## src/rtl/mem_request_arbiter.sv

```systemverilog
// Shared memory port arbiter: instruction prefetch FIFO plus data load/store,
// with PC redirect discard and a halt drain into an absorbing idle state.
module mem_request_arbiter #(
  parameter int WORD_W     = 32,
  parameter int ADDR_W     = 32,
  parameter int IBUF_DEPTH = 4,
  parameter int DPRIO      = 1
) (
  input  logic              CLK,
  input  logic              RST,
  input  logic              redirect,
  input  logic [ADDR_W-1:0] redirect_addr,
  output logic              instr_valid,
  output logic [WORD_W-1:0] instr,
  output logic [ADDR_W-1:0] instr_pc,
  input  logic              instr_pop,
  input  logic              dreq_ren,
  input  logic              dreq_wen,
  input  logic [ADDR_W-1:0] dreq_addr,
  input  logic [WORD_W-1:0] dreq_wdata,
  output logic              dresp_done,
  output logic [WORD_W-1:0] dresp_rdata,
  input  logic              halt,
  output logic              halted,
  output logic              mem_ren,
  output logic              mem_wen,
  output logic [ADDR_W-1:0] mem_addr,
  output logic [WORD_W-1:0] mem_wdata,
  input  logic [WORD_W-1:0] mem_rdata,
  input  logic              mem_ready
);

  localparam int PW = $clog2(IBUF_DEPTH);
  localparam int CW = PW + 1;
  localparam logic [CW-1:0]     DEPTH_C = CW'(IBUF_DEPTH);
  localparam logic [ADDR_W-1:0] STEP    = ADDR_W'(WORD_W / 8);

  typedef enum logic [1:0] {S_IDLE, S_FETCH, S_DATA, S_HALTED} state_e;

  state_e            state_q, state_d;
  logic [ADDR_W-1:0] fetch_pc_q, fetch_pc_d;
  logic [ADDR_W-1:0] maddr_q, maddr_d;
  logic              dwen_q, dwen_d;
  logic [WORD_W-1:0] dwdata_q, dwdata_d;
  logic              drop_q, drop_d;
  logic              halt_q, halt_d;
  logic              done_q, done_d;
  logic [WORD_W-1:0] rdata_q, rdata_d;
  logic [CW-1:0]     count_q, count_d;
  logic [PW-1:0]     wptr_q, wptr_d, rptr_q, rptr_d;
  logic [WORD_W-1:0] ibuf_q [IBUF_DEPTH];
  logic [ADDR_W-1:0] ipc_q  [IBUF_DEPTH];

  logic push, pop, redir_eff, d_elig, f_elig;

  always_comb begin
    state_d    = state_q;
    fetch_pc_d = fetch_pc_q;
    maddr_d    = maddr_q;
    dwen_d     = dwen_q;
    dwdata_d   = dwdata_q;
    drop_d     = drop_q;
    halt_d     = halt_q | halt;
    done_d     = 1'b0;
    rdata_d    = rdata_q;
    push       = 1'b0;

    // Once halted, redirects are dead but the FIFO can still be drained.
    redir_eff = redirect && (state_q != S_HALTED);
    pop       = instr_pop && (count_q != '0) && !redir_eff;
    d_elig    = (dreq_ren || dreq_wen) && !done_q;
    f_elig    = !halt_q && (redir_eff || (count_q < DEPTH_C));

    if (redir_eff) fetch_pc_d = redirect_addr;

    case (state_q)
      S_IDLE: begin
        if (d_elig && ((DPRIO != 0) || !f_elig)) begin
          state_d  = S_DATA;
          maddr_d  = dreq_addr;
          dwen_d   = dreq_wen;
          dwdata_d = dreq_wdata;
        end else if (f_elig) begin
          state_d = S_FETCH;
          maddr_d = redir_eff ? redirect_addr : fetch_pc_q;
        end else if (halt_q) begin
          state_d = S_HALTED;
        end
      end
      S_FETCH: begin
        if (mem_ready) begin
          if (!drop_q && !redir_eff) begin
            push       = 1'b1;
            fetch_pc_d = maddr_q + STEP;
          end
          drop_d  = 1'b0;
          state_d = S_IDLE;
        end else if (redir_eff) begin
          drop_d = 1'b1;
        end
      end
      S_DATA: begin
        if (mem_ready) begin
          if (!dwen_q) rdata_d = mem_rdata;
          done_d  = 1'b1;
          state_d = S_IDLE;
        end
      end
      default: ;
    endcase

    if (redir_eff) begin
      count_d = '0;
      wptr_d  = '0;
      rptr_d  = '0;
    end else begin
      count_d = count_q + CW'(push) - CW'(pop);
      wptr_d  = wptr_q + PW'(push);
      rptr_d  = rptr_q + PW'(pop);
    end
  end

  always_ff @(posedge CLK or posedge RST) begin
    if (RST) begin
      state_q    <= S_IDLE;
      fetch_pc_q <= '0;
      maddr_q    <= '0;
      dwen_q     <= 1'b0;
      dwdata_q   <= '0;
      drop_q     <= 1'b0;
      halt_q     <= 1'b0;
      done_q     <= 1'b0;
      rdata_q    <= '0;
      count_q    <= '0;
      wptr_q     <= '0;
      rptr_q     <= '0;
      for (int i = 0; i < IBUF_DEPTH; i++) begin
        ibuf_q[i] <= '0;
        ipc_q[i]  <= '0;
      end
    end else begin
      state_q    <= state_d;
      fetch_pc_q <= fetch_pc_d;
      maddr_q    <= maddr_d;
      dwen_q     <= dwen_d;
      dwdata_q   <= dwdata_d;
      drop_q     <= drop_d;
      halt_q     <= halt_d;
      done_q     <= done_d;
      rdata_q    <= rdata_d;
      count_q    <= count_d;
      wptr_q     <= wptr_d;
      rptr_q     <= rptr_d;
      if (push) begin
        ibuf_q[wptr_q] <= mem_rdata;
        ipc_q[wptr_q]  <= maddr_q;
      end
    end
  end

  // Port strobes come only from state and the address/data latched at issue.
  assign mem_ren     = (state_q == S_FETCH) || ((state_q == S_DATA) && !dwen_q);
  assign mem_wen     = (state_q == S_DATA) && dwen_q;
  assign mem_addr    = ((state_q == S_FETCH) || (state_q == S_DATA)) ? maddr_q : '0;
  assign mem_wdata   = ((state_q == S_DATA) && dwen_q) ? dwdata_q : '0;
  assign instr_valid = (count_q != '0);
  assign instr       = ibuf_q[rptr_q];
  assign instr_pc    = ipc_q[rptr_q];
  assign dresp_done  = done_q;
  assign dresp_rdata = rdata_q;
  assign halted      = (state_q == S_HALTED);

endmodule

```

## config.mk

```make
export PLATFORM = ihp-sg13g2
export DESIGN_NAME = mem_request_arbiter
export DESIGN_NICKNAME = d
export VERILOG_FILES = /design/src/rtl/mem_request_arbiter.sv
export SDC_FILE = /design/constraint.sdc
export NUM_CORES = 1
export LEC_CHECK = 0
export BUFFER_PORTS_ARGS = -buffer_cell sg13g2_buf_2
export CAP_MARGIN = 20
export CORE_ASPECT_RATIO = 1.5
export CORE_UTILIZATION = 35
export CTS_CLUSTER_SIZE = 6
export DETAILED_ROUTE_END_ITERATION = 6
export PLACE_DENSITY_LB_ADDON = 0.2
export SLEW_MARGIN = 20
export SYNTH_ARGS = -nofsm -noshare
export SYNTH_HDL_FRONTEND = slang
export SYNTH_SLANG_ARGS = --single-unit
```

## constraint.sdc

```tcl
create_clock -name CLK -period 7.3 [get_ports CLK]
set_clock_uncertainty 0.15 [all_clocks]
set_input_delay 0.365 -clock CLK [delete_from_list [all_inputs] [get_ports CLK]]
set_output_delay 0.365 -clock CLK [all_outputs]
set_load 0.02 [all_outputs]
```

After elaboration in Yosys (flattened, before gate mapping)
Index checks and enable logic that the tools add are counted.

Output and inout port bits: 165. Register bits: 397. Word-level logic and storage cells: 101. Input port bits: 136.

Add/subtract/negate cells: 5. Eq/ne operators: 6. Reduce and logical (&&, ||, !) cells: 29. Multiplexer cells: 33. Bitwise logic cells: 4. Magnitude comparators: 4.

Operator list (count): $mux 32 (13); $bwmux 128 (2); $bmux 32 s2 (2); $demux 32 s2 (1); $add 32x3->32 const B (1); $mux 2 (6); $logic_and 1x1->1 (9); $mux 1 (7); $ge 3x3->1 const B (2); $not 2->3 (2); $reduce_and 2->1 (3); $reduce_and 3->1 (2); $reduce_bool 2->1 (3); $logic_not 1->1 (5); $add 2x1->2 (2); $eq 2x2->1 const B (2); $logic_or 1x1->1 (4); $ne 4x4->1 const B (1); $pmux 2 s2 (1); $add 3x1->3 (1); $lt 3x1->1 const B (1); $lt 3x3->1 const B (1); $mux 3 (1); $reduce_bool 3->1 (1); other kinds (8) (8).

Depth between registers and ports, before layout
Gate-level depths: netlist (run 1).

Depth in word-level cells: 10. Depth in mapped cells: 11. Depth with buffers taken out: 5.

Worst setup path after synthesis (run 1)
Ideal clock, no wire load.

Path type: reg-to-output. Start: reg rptr_q[1]. End: out instr_pc[26]. Arrival: 1.013 ns. Data required time: 6.785 ns. Stages on the path, launching flop included: 5. Path slack: 5.772 ns. Cells stage by stage: dfrbpq_1 -> buf_1 -> buf_1 -> buf_2 -> mux4_1.

Longest elaborated chain between the ends: 4.

RTL lines: from (decl) (line 50) `logic [PW-1:0] wptr_q, wptr_d, rptr_q, rptr_d;`; from (signal assigned) (line 153) `rptr_q <= rptr_d;`; $not 2->3 (not written as such) (line 168) `assign instr_pc = ipc_q[rptr_q];`; $bmux 32 s2 (line 168); $mux 32 (not written as such) (2 in series) (line 168); to (decl) (line 15) `output logic [ADDR_W-1:0] instr_pc,`.

No other way between the ends. The select of a mux whose other input is x is not followed.

Final worst setup path (run 1)
Start: reg rptr_q[0]. End: out instr[9].

Longest elaborated chain between the ends: 4.

RTL lines: $not 2->3 (not written as such) (line 167) `assign instr = ibuf_q[rptr_q];`; $bmux 32 s2 (line 167); $mux 32 (not written as such) (2 in series) (line 167); to (decl) (line 14) `output logic [WORD_W-1:0] instr,`.

No other way between the ends. The select of a mux whose other input is x is not followed.

==> impl_metrics.prom, run 1 <==
# TYPE chip_impl_metric gauge
chip_impl_metric{name="power_density",unit="nW/µm²"} 220
chip_impl_metric{name="drv_fanout",unit=""} 1
chip_impl_metric{name="layout_min_cycle_time",unit="ps"} 3120
chip_impl_info{name="clk_root_buffer_cell",value="sg13g2_buf_16"} 1
chip_impl_info{name="result_of_the_run",value="finished with violations"} 1
chip_impl_metric{name="top_level_ports",unit=""} 301
chip_impl_metric{name="setup-tns-final",unit="ps"} 0
chip_impl_metric{name="routed-via-count",unit=""} 11143
chip_impl_info{name="r2r_start",value="state_q[0]"} 1
chip_impl_metric{name="worst_pin_slew",unit="ps"} 735
chip_impl_metric{name="initial_core_util",unit="%"} 35.5
chip_impl_info{name="holdCritStartpoint",value="halt"} 1
chip_impl_info{name="path_class",value="flip-flop to output pin"} 1
chip_impl_metric{name="synth_cells",unit=""} 1259
chip_impl_metric{name="dieArea",unit="µm²"} 121000
chip_impl_metric{name="synthDistinctLibCells",unit=""} 32
chip_impl_metric{name="netlist_area_before_placement",unit="µm²"} 34000
chip_impl_metric{name="num-fill-cells",unit=""} 5488
chip_impl_metric{name="detail-route-antenna-nets",unit=""} 0
chip_impl_info{name="critical_path_sink_type",value="output pin"} 1
chip_impl_metric{name="finalWeightedCongestion",unit=""} 0.534
chip_impl_metric{name="first_global_vias",unit=""} 12826
chip_impl_metric{name="grt_overflow",unit=""} 0
chip_impl_metric{name="detail_route.wl_per_cell",unit="µm"} 39.8
chip_impl_metric{name="synth_nets",unit=""} 1395
chip_impl_metric{name="ir_worst_vdd",unit="mV"} 2.52
chip_impl_metric{name="drc",unit=""} 0
chip_impl_info{name="classification_of_the_worst_slack_hold_path",value="primary input to flip-flop"} 1
chip_impl_metric{name="vias_per_cell",unit=""} 6.47
chip_impl_metric{name="p_leak",unit="nW"} 3800
chip_impl_metric{name="share_comb_of_total_power",unit="%"} 23.7
chip_impl_metric{name="power.share.clock",unit="%"} 30.5
chip_impl_metric{name="post-cts-setup-buffers",unit=""} 0
chip_impl_metric{name="die_h",unit="µm"} 417
chip_impl_metric{name="cp.required",unit="ps"} 6780
chip_impl_metric{name="yosys_register_bits",unit=""} 397
chip_impl_metric{name="layout.area.seq",unit="µm²"} 19400
chip_impl_metric{name="hold-worst-slack",unit="ps"} 62.9
chip_impl_metric{name="nWellTaps",unit=""} 0
chip_impl_metric{name="finalPower",unit="mW"} 8.91
chip_impl_metric{name="timing.final.setup_violations",unit=""} 0
chip_impl_metric{name="wire_length_of_the_first_global_routing_pass",unit="µm"} 102000
chip_impl_metric{name="reg2reg_depth",unit=""} 8
chip_impl_metric{name="drive_gt1_share",unit="%"} 23.7
chip_impl_metric{name="post-route-period-util",unit="%"} 42.8
chip_impl_info{name="clock_tree_from_tritoncts",value="built"} 1
chip_impl_metric{name="multi_input_gate_area",unit="µm²"} 12600
chip_impl_metric{name="cts-htree-levels",unit=""} 4
chip_impl_info{name="grt_setup_unrepaired",value="false"} 1
chip_impl_metric{name="placement_rows",unit=""} 100
chip_impl_metric{name="timing.max_cap.violations",unit=""} 0
chip_impl_metric{name="avgSynthCellArea",unit="µm²"} 27.0
chip_impl_metric{name="cts_buffer_depth",unit=""} 3
chip_impl_metric{name="reg2reg_slack",unit="ps"} 4850
chip_impl_metric{name="cts.reportedPaths.clkPinSlew",unit="ps"} 20
chip_impl_metric{name="antennaDiodeCount",unit=""} 0
chip_impl_metric{name="clock.fmax",unit="GHz"} 0.320
chip_impl_metric{name="postRouteWirelength",unit="µm"} 68600
chip_impl_metric{name="hold_path_depth",unit=""} 2
chip_impl_metric{name="internal_power",unit="mW"} 6.86
chip_impl_metric{name="synth-seq-area-share",unit="%"} 57.1
chip_impl_info{name="failed_checks",value="max-fanout violations"} 1
chip_impl_metric{name="area_growth",unit="%"} 19.0
chip_impl_metric{name="clock_sink_count",unit=""} 397
chip_impl_metric{name="chipWidth",unit="µm"} 290
chip_impl_metric{name="numPortBuffers",unit=""} 300
chip_impl_metric{name="clk_latency",unit="ps"} 320
chip_impl_metric{name="grtUsageTotal",unit="%"} 7.43
chip_impl_metric{name="pin_count_of_the_biggest_net_entering_global_routing",unit=""} 17
chip_impl_metric{name="slew_violations",unit=""} 0
chip_impl_info{name="r2r-end",value="ibuf_q[51]"} 1
chip_impl_metric{name="switching_power_as_a_share_of_total_power",unit="%"} 23.0
chip_impl_metric{name="cp_data_arrival_time",unit="ps"} 2610
chip_impl_metric{name="hpwlAfterDp",unit="µm"} 52600
chip_impl_info{name="whs_endpoint",value="halt_q"} 1
chip_impl_metric{name="hold_viol",unit=""} 0
chip_impl_metric{name="timing.slew.headroom",unit="%"} 70.7
chip_impl_metric{name="first_pass_iters",unit=""} 4
chip_impl_metric{name="post-route-cell-area",unit="µm²"} 40500
chip_impl_info{name="startpoint_type",value="flip-flop"} 1
chip_impl_metric{name="nets",unit=""} 1846
chip_impl_metric{name="power.share.sequential",unit="%"} 45.8
chip_impl_metric{name="cts_buffers",unit=""} 84
chip_impl_info{name="yosys_most_used_dff",value="sg13g2_dfrbpq_1"} 1
chip_impl_metric{name="yosysWarnings",unit=""} 1
chip_impl_metric{name="detailed_place.area",unit="µm²"} 36100
chip_impl_metric{name="antenna_found_initial",unit=""} 0
chip_impl_metric{name="fp.coreArea",unit="µm²"} 96000
chip_impl_metric{name="detailedRoute.firstIterationViolations",unit=""} 398
chip_impl_metric{name="timing.critical_path.fanout_max",unit=""} 8
chip_impl_metric{name="p_sw",unit="mW"} 2.05
==> Yosys cell counts, types with 3 or more instances <==
| library cell | instances | area [µm²] |
|---|---|---|
| sg13g2_a21oi_1 | 33 | 299 |
| sg13g2_nor3_2 | 3 | 49.0 |
| sg13g2_buf_4 | 19 | 276 |
| sg13g2_mux4_1 | 64 | 2440 |
| sg13g2_nand3_1 | 16 | 145 |
| sg13g2_nor2b_1 | 3 | 27.2 |
| sg13g2_inv_1 | 9 | 49.0 |
| sg13g2_buf_8 | 14 | 330 |
| sg13g2_xor2_1 | 19 | 276 |
| sg13g2_nor2_1 | 41 | 298 |
| sg13g2_nand2_1 | 10 | 72.6 |
| sg13g2_and2_1 | 69 | 626 |
| sg13g2_a21o_1 | 4 | 50.8 |
| sg13g2_nor4_2 | 3 | 65.3 |
| sg13g2_xnor2_1 | 10 | 145 |
| sg13g2_dfrbpq_1 | 397 | 19400 |
| sg13g2_mux2_1 | 421 | 7640 |
| sg13g2_buf_1 | 39 | 283 |
| sg13g2_buf_2 | 26 | 236 |
| sg13g2_nand2b_1 | 5 | 45.4 |
| sg13g2_o21ai_1 | 8 | 72.6 |
| sg13g2_nor3_1 | 5 | 45.4 |
| sg13g2_nand4_1 | 9 | 98.0 |
| sg13g2_buf_16 | 19 | 862 |
==> registers in the layout, summed over array words and instances, names as in the netlist <==
signal / cells
ibuf_q: 128
ipc_q: 128
dresp_rdata: 32
dwdata_q: 32
fetch_pc_q: 32
maddr_q: 32
count_q: 3
rptr_q: 2
state_q: 2
wptr_q: 2
dresp_done: 1
drop_q: 1
dwen_q: 1
halt_q: 1
==> logic make-up (layout without fill, tap and decap cells) <==
group           after synthesis  in the layout  synth area share (%)
flops                       397            397                  57.1
simple gates                174            174                  4.66
xor+xnor                     29             29                  1.24
mux                         485            485                  29.6
buf+inv                     126            590                  5.98
compound gates               48             48                  1.37
==> cell type report <==
cell class | count | share of cell area [%]
Clock buffer | 97 | 10.9
Clock inverter | 2 | 0.0403
Inverter | 9 | 0.125
Multi-Input combinational cell | 736 | 31.0
Sequential cell | 397 | 48.0
Timing Repair Buffer | 482 | 10.0
==> metal layers <==
metal / wire, µm / global-route usage (%)
Metal2: 35900 / 17.8
Metal4: 484 / 0
Metal5: 0 / 0
Metal3: 32300 / 12.4
==> worst max-delay path, cell delays in order, from the launching register on <==
cell	delay, ps
sg13g2_dfrbpq_1	290
sg13g2_buf_1	240
sg13g2_buf_1	270
sg13g2_buf_1	300
sg13g2_buf_1	360
sg13g2_buf_1	400
sg13g2_mux4_1	320
sg13g2_buf_2	110
==> layout by cell type (no fill, tap or decap), types with 8 or more instances in the layout <==
master | Yosys | final
sg13g2_xnor2_1 | 10 | 10
sg13g2_nand2_1 | 10 | 10
sg13g2_xor2_1 | 19 | 19
sg13g2_and2_1 | 69 | 69
sg13g2_buf_1 | 39 | 181
sg13g2_a21oi_1 | 33 | 33
sg13g2_o21ai_1 | 8 | 8
sg13g2_nor2_1 | 41 | 41
sg13g2_inv_1 | 9 | 9
sg13g2_nand3_1 | 16 | 16
sg13g2_mux2_1 | 421 | 421
sg13g2_buf_16 | 19 | 97
sg13g2_nand4_1 | 9 | 9
sg13g2_mux4_1 | 64 | 64
sg13g2_buf_2 | 26 | 300
sg13g2_dfrbpq_1 | 397 | 397
==> timing repair <==
item | CTS | global route
gates resized for setup | 0 | 0
endpoints found under the hold margin | 2 | 0
hold buffers | 1 | 0
==> power groups by stage <==
stage	combinational, mW	clock, mW	sequential, mW
after floorplan	1.55	0	4.04
after detailed placement	2.15	0	4.11
after CTS	2.16	2.74	4.09
after global routing	2.29	2.83	4.14
after global placement	2.15	0	4.10
final	2.11	2.72	4.08
==> metrics by stage <==
stage,setup WS [ps],std cells,util (%)
4_1_cts,4100,1723,42.2
6_report,4180,1723,42.2
3_3_place_gp,4530,1623,37.6
2_1_floorplan,3210,1259,-
5_1_grt,3970,1723,42.2
3_5_place_dp,4480,1623,37.6
==> worst max path at each step <==
stage | startpoint | end | slack (ps)
final | rptr_q[0] | instr[9] | 4180
after global routing | rptr_q[0] | instr[0] | 3970
after CTS | rptr_q[0] | instr[0] | 4100
after detailed placement | rptr_q[0] | instr[9] | 4480
after global placement | dreq_ren | maddr_q[28] | 4530
after floorplan | RST | count_q[0] | 3210
(Power assumes the default switching activity.)
==> run 2, diff against run 1 <==
Clock period 7.3 ns to 3.13 ns, I/O delays scaled along.
==> run 2 against run 1 <==
Effect of this change:
- the flow still finishes with violations (max-fanout violations)
- worst setup slack got worse by 3300 ps
- die area is the same
- flip-flop and latch count did not move
- first-iteration DRC count is 8.5% lower
- via count grew 5.5%
==> impl_metrics.prom, run 2 (synthesized netlist as in run 1, its figures left out) <==
# TYPE chip_impl_metric gauge
chip_impl_info{name="result_of_the_run",value="finished with violations"} 1
chip_impl_info{name="failed_checks",value="max-fanout violations"} 1
chip_impl_metric{name="layout_min_cycle_time",unit="ps"} 2240
chip_impl_metric{name="timing.slew.headroom",unit="%"} 75.7
chip_impl_metric{name="hpwlAfterDp",unit="µm"} 54000
chip_impl_metric{name="cts_buffers",unit=""} 84
chip_impl_metric{name="cts-htree-levels",unit=""} 4
chip_impl_metric{name="worst_pin_slew",unit="ps"} 610
chip_impl_info{name="mostFrequentLayoutCell",value="sg13g2_mux2_1"} 1
chip_impl_metric{name="post-cts-setup-buffers",unit=""} 0
chip_impl_metric{name="first_global_vias",unit=""} 13324
chip_impl_metric{name="timing.max_cap.violations",unit=""} 0
chip_impl_info{name="path_class",value="flip-flop to flip-flop"} 1
chip_impl_metric{name="fin_ws",unit="ps"} 895
chip_impl_metric{name="p_leak",unit="nW"} 3710
chip_impl_metric{name="hold_path_depth",unit=""} 2
chip_impl_metric{name="chipWidth",unit="µm"} 290
chip_impl_metric{name="power_density",unit="nW/µm²"} 490
chip_impl_metric{name="drv_fanout",unit=""} 1
chip_impl_info{name="startpoint_type",value="flip-flop"} 1
chip_impl_metric{name="clock.fmax",unit="GHz"} 0.447
chip_impl_metric{name="nWellTaps",unit=""} 0
chip_impl_metric{name="pre_cts_slack",unit="ps"} 877
chip_impl_info{name="most-common-layout-cells",value="sg13g2_mux2_1, sg13g2_dfrbpq_1, sg13g2_buf_2"} 1
chip_impl_metric{name="numPortBuffers",unit=""} 300
chip_impl_metric{name="top_level_ports",unit=""} 301
chip_impl_info{name="largest_registers",value="ibuf_q: 128 flops, ipc_q: 128 flops"} 1
chip_impl_metric{name="routed-via-count",unit=""} 11755
chip_impl_metric{name="timing.critical_path.fanout_max",unit=""} 8
chip_impl_metric{name="first_pass_iters",unit=""} 4
chip_impl_metric{name="clk_latency",unit="ps"} 330
chip_impl_info{name="clk_root_buffer_cell",value="sg13g2_buf_16"} 1
chip_impl_metric{name="nets",unit=""} 1990
chip_impl_metric{name="cts.reportedPaths.clkPinSlew",unit="ps"} 20
chip_impl_metric{name="cp.required",unit="ps"} 3170
chip_impl_info{name="grt_setup_unrepaired",value="false"} 1
chip_impl_info{name="clock_tree_from_tritoncts",value="built"} 1
chip_impl_metric{name="cp_data_arrival_time",unit="ps"} 2280
chip_impl_metric{name="drive_gt1_share",unit="%"} 22.9
chip_impl_metric{name="wire_length_of_the_first_global_routing_pass",unit="µm"} 107000
chip_impl_metric{name="pin_count_of_the_biggest_net_entering_global_routing",unit=""} 17
chip_impl_info{name="classification_of_the_worst_slack_hold_path",value="flip-flop to flip-flop"} 1
chip_impl_metric{name="grt_overflow",unit=""} 0
chip_impl_metric{name="reg2reg_depth",unit=""} 7
chip_impl_metric{name="area_growth",unit="%"} 25.8
chip_impl_metric{name="grtUsageTotal",unit="%"} 7.83
chip_impl_metric{name="antenna_found_initial",unit=""} 0
chip_impl_metric{name="dieArea",unit="µm²"} 121000
chip_impl_metric{name="antennaDiodeCount",unit=""} 0
chip_impl_metric{name="detail_route.wl_per_cell",unit="µm"} 38.8
chip_impl_metric{name="detailedRoute.firstIterationViolations",unit=""} 364
chip_impl_metric{name="clock_sink_count",unit=""} 397
chip_impl_metric{name="die_h",unit="µm"} 417
chip_impl_metric{name="fp.coreArea",unit="µm²"} 96000
chip_impl_metric{name="postRouteWirelength",unit="µm"} 72400
chip_impl_metric{name="initial_core_util",unit="%"} 35.5
chip_impl_metric{name="detail-route-antenna-nets",unit=""} 0
chip_impl_metric{name="finalWeightedCongestion",unit=""} 0.550
chip_impl_metric{name="vias_per_cell",unit=""} 6.30
chip_impl_info{name="critical_path_sink_type",value="flip-flop"} 1
chip_impl_metric{name="ir_worst_vdd",unit="mV"} 8.68
chip_impl_metric{name="cts_buffer_depth",unit=""} 3
chip_impl_metric{name="timing.final.setup_violations",unit=""} 0
chip_impl_metric{name="post-route-period-util",unit="%"} 71.4
chip_impl_metric{name="drc",unit=""} 0
chip_impl_metric{name="count_of_instances_resized_after_the_clock_tree_is_built",unit=""} 0
chip_impl_metric{name="hold_viol",unit=""} 0
chip_impl_metric{name="setup-tns-final",unit="ps"} 0
chip_impl_metric{name="placement_rows",unit=""} 100
chip_impl_metric{name="slew_violations",unit=""} 0
==> run 2: changes by cell type in the layout (fill, tap and decap cells not counted), sizes merged <==
cell and delta:
buf +11, dlygate4sd3 +133
==> run 2: final timing paths <==
kind                                 start             to  slack (ps)
worst max-delay path            state_q[0]      ipc_q[32]         890
worst min-delay path              ipc_q[6]       ipc_q[6]         150
worst max register to register  state_q[0]      ipc_q[32]         890
worst min register to register    ipc_q[6]       ipc_q[6]         150
max in group asynchronous              RST  fetch_pc_q[4]        1530
min in group asynchronous              RST     ibuf_q[35]         470
==> run 2: layout make-up <==
type                    instances  area, µm²
clock inverters                 2       16.3
flip-flops and latches        397      19400
multi-input cells             736      12600
inverters                       9       54.4
repair buffers                626       6360
clock buffers                  97       4400
fillers                      5299      53200
==> run 2: through the flow <==
| step | cells | util [%] | hold slack, ps | power, mW | instance area [µm²] |
|---|---|---|---|---|---|
| after global placement | 1634 | 37.7 | 127 | 14.6 | 36200 |
| final | 1867 | 44.6 | 154 | 21.0 | 42800 |
| after floorplan | 1259 | - | 78.1 | 13.0 | 34000 |
| after detailed placement | 1634 | 37.7 | 139 | 14.7 | 36200 |
| after global routing | 1867 | 44.6 | 84.8 | 21.8 | 42800 |
| after CTS | 1865 | 44.6 | 2.76 | 21.2 | 42800 |
==> run 2: what timing repair did <==
item	CTS	global route
hold buffers	132	2
endpoints found under the setup margin	0	0
hold endpoints to repair	266	5
==> run 2: critical path: stages, from the launching register on <==
cell and delay, ps:
sg13g2_dfrbpq_1 230, sg13g2_nand2b_1 180, sg13g2_nor4_2 270, sg13g2_buf_1 210, sg13g2_nand3b_1 410, sg13g2_buf_2 250
sg13g2_buf_1 230, sg13g2_mux2_1 180
==> run 2: where the power goes <==
group	internal [mW]	total [mW]	switching [mW]
clock	4.49	6.34	1.85
combinational	2.72	5.15	2.43
sequential	8.90	9.51	0.604
total	16.1	21.0	4.89
==> run 2: layer usage <==
layer	vias up	GRT usage [%]	wire length (µm)
Metal5	-	0	0
Metal4	0	0	449
Metal3	64	12.7	33200
Metal2	5570	19.3	38700
Metal1	6121	-	-
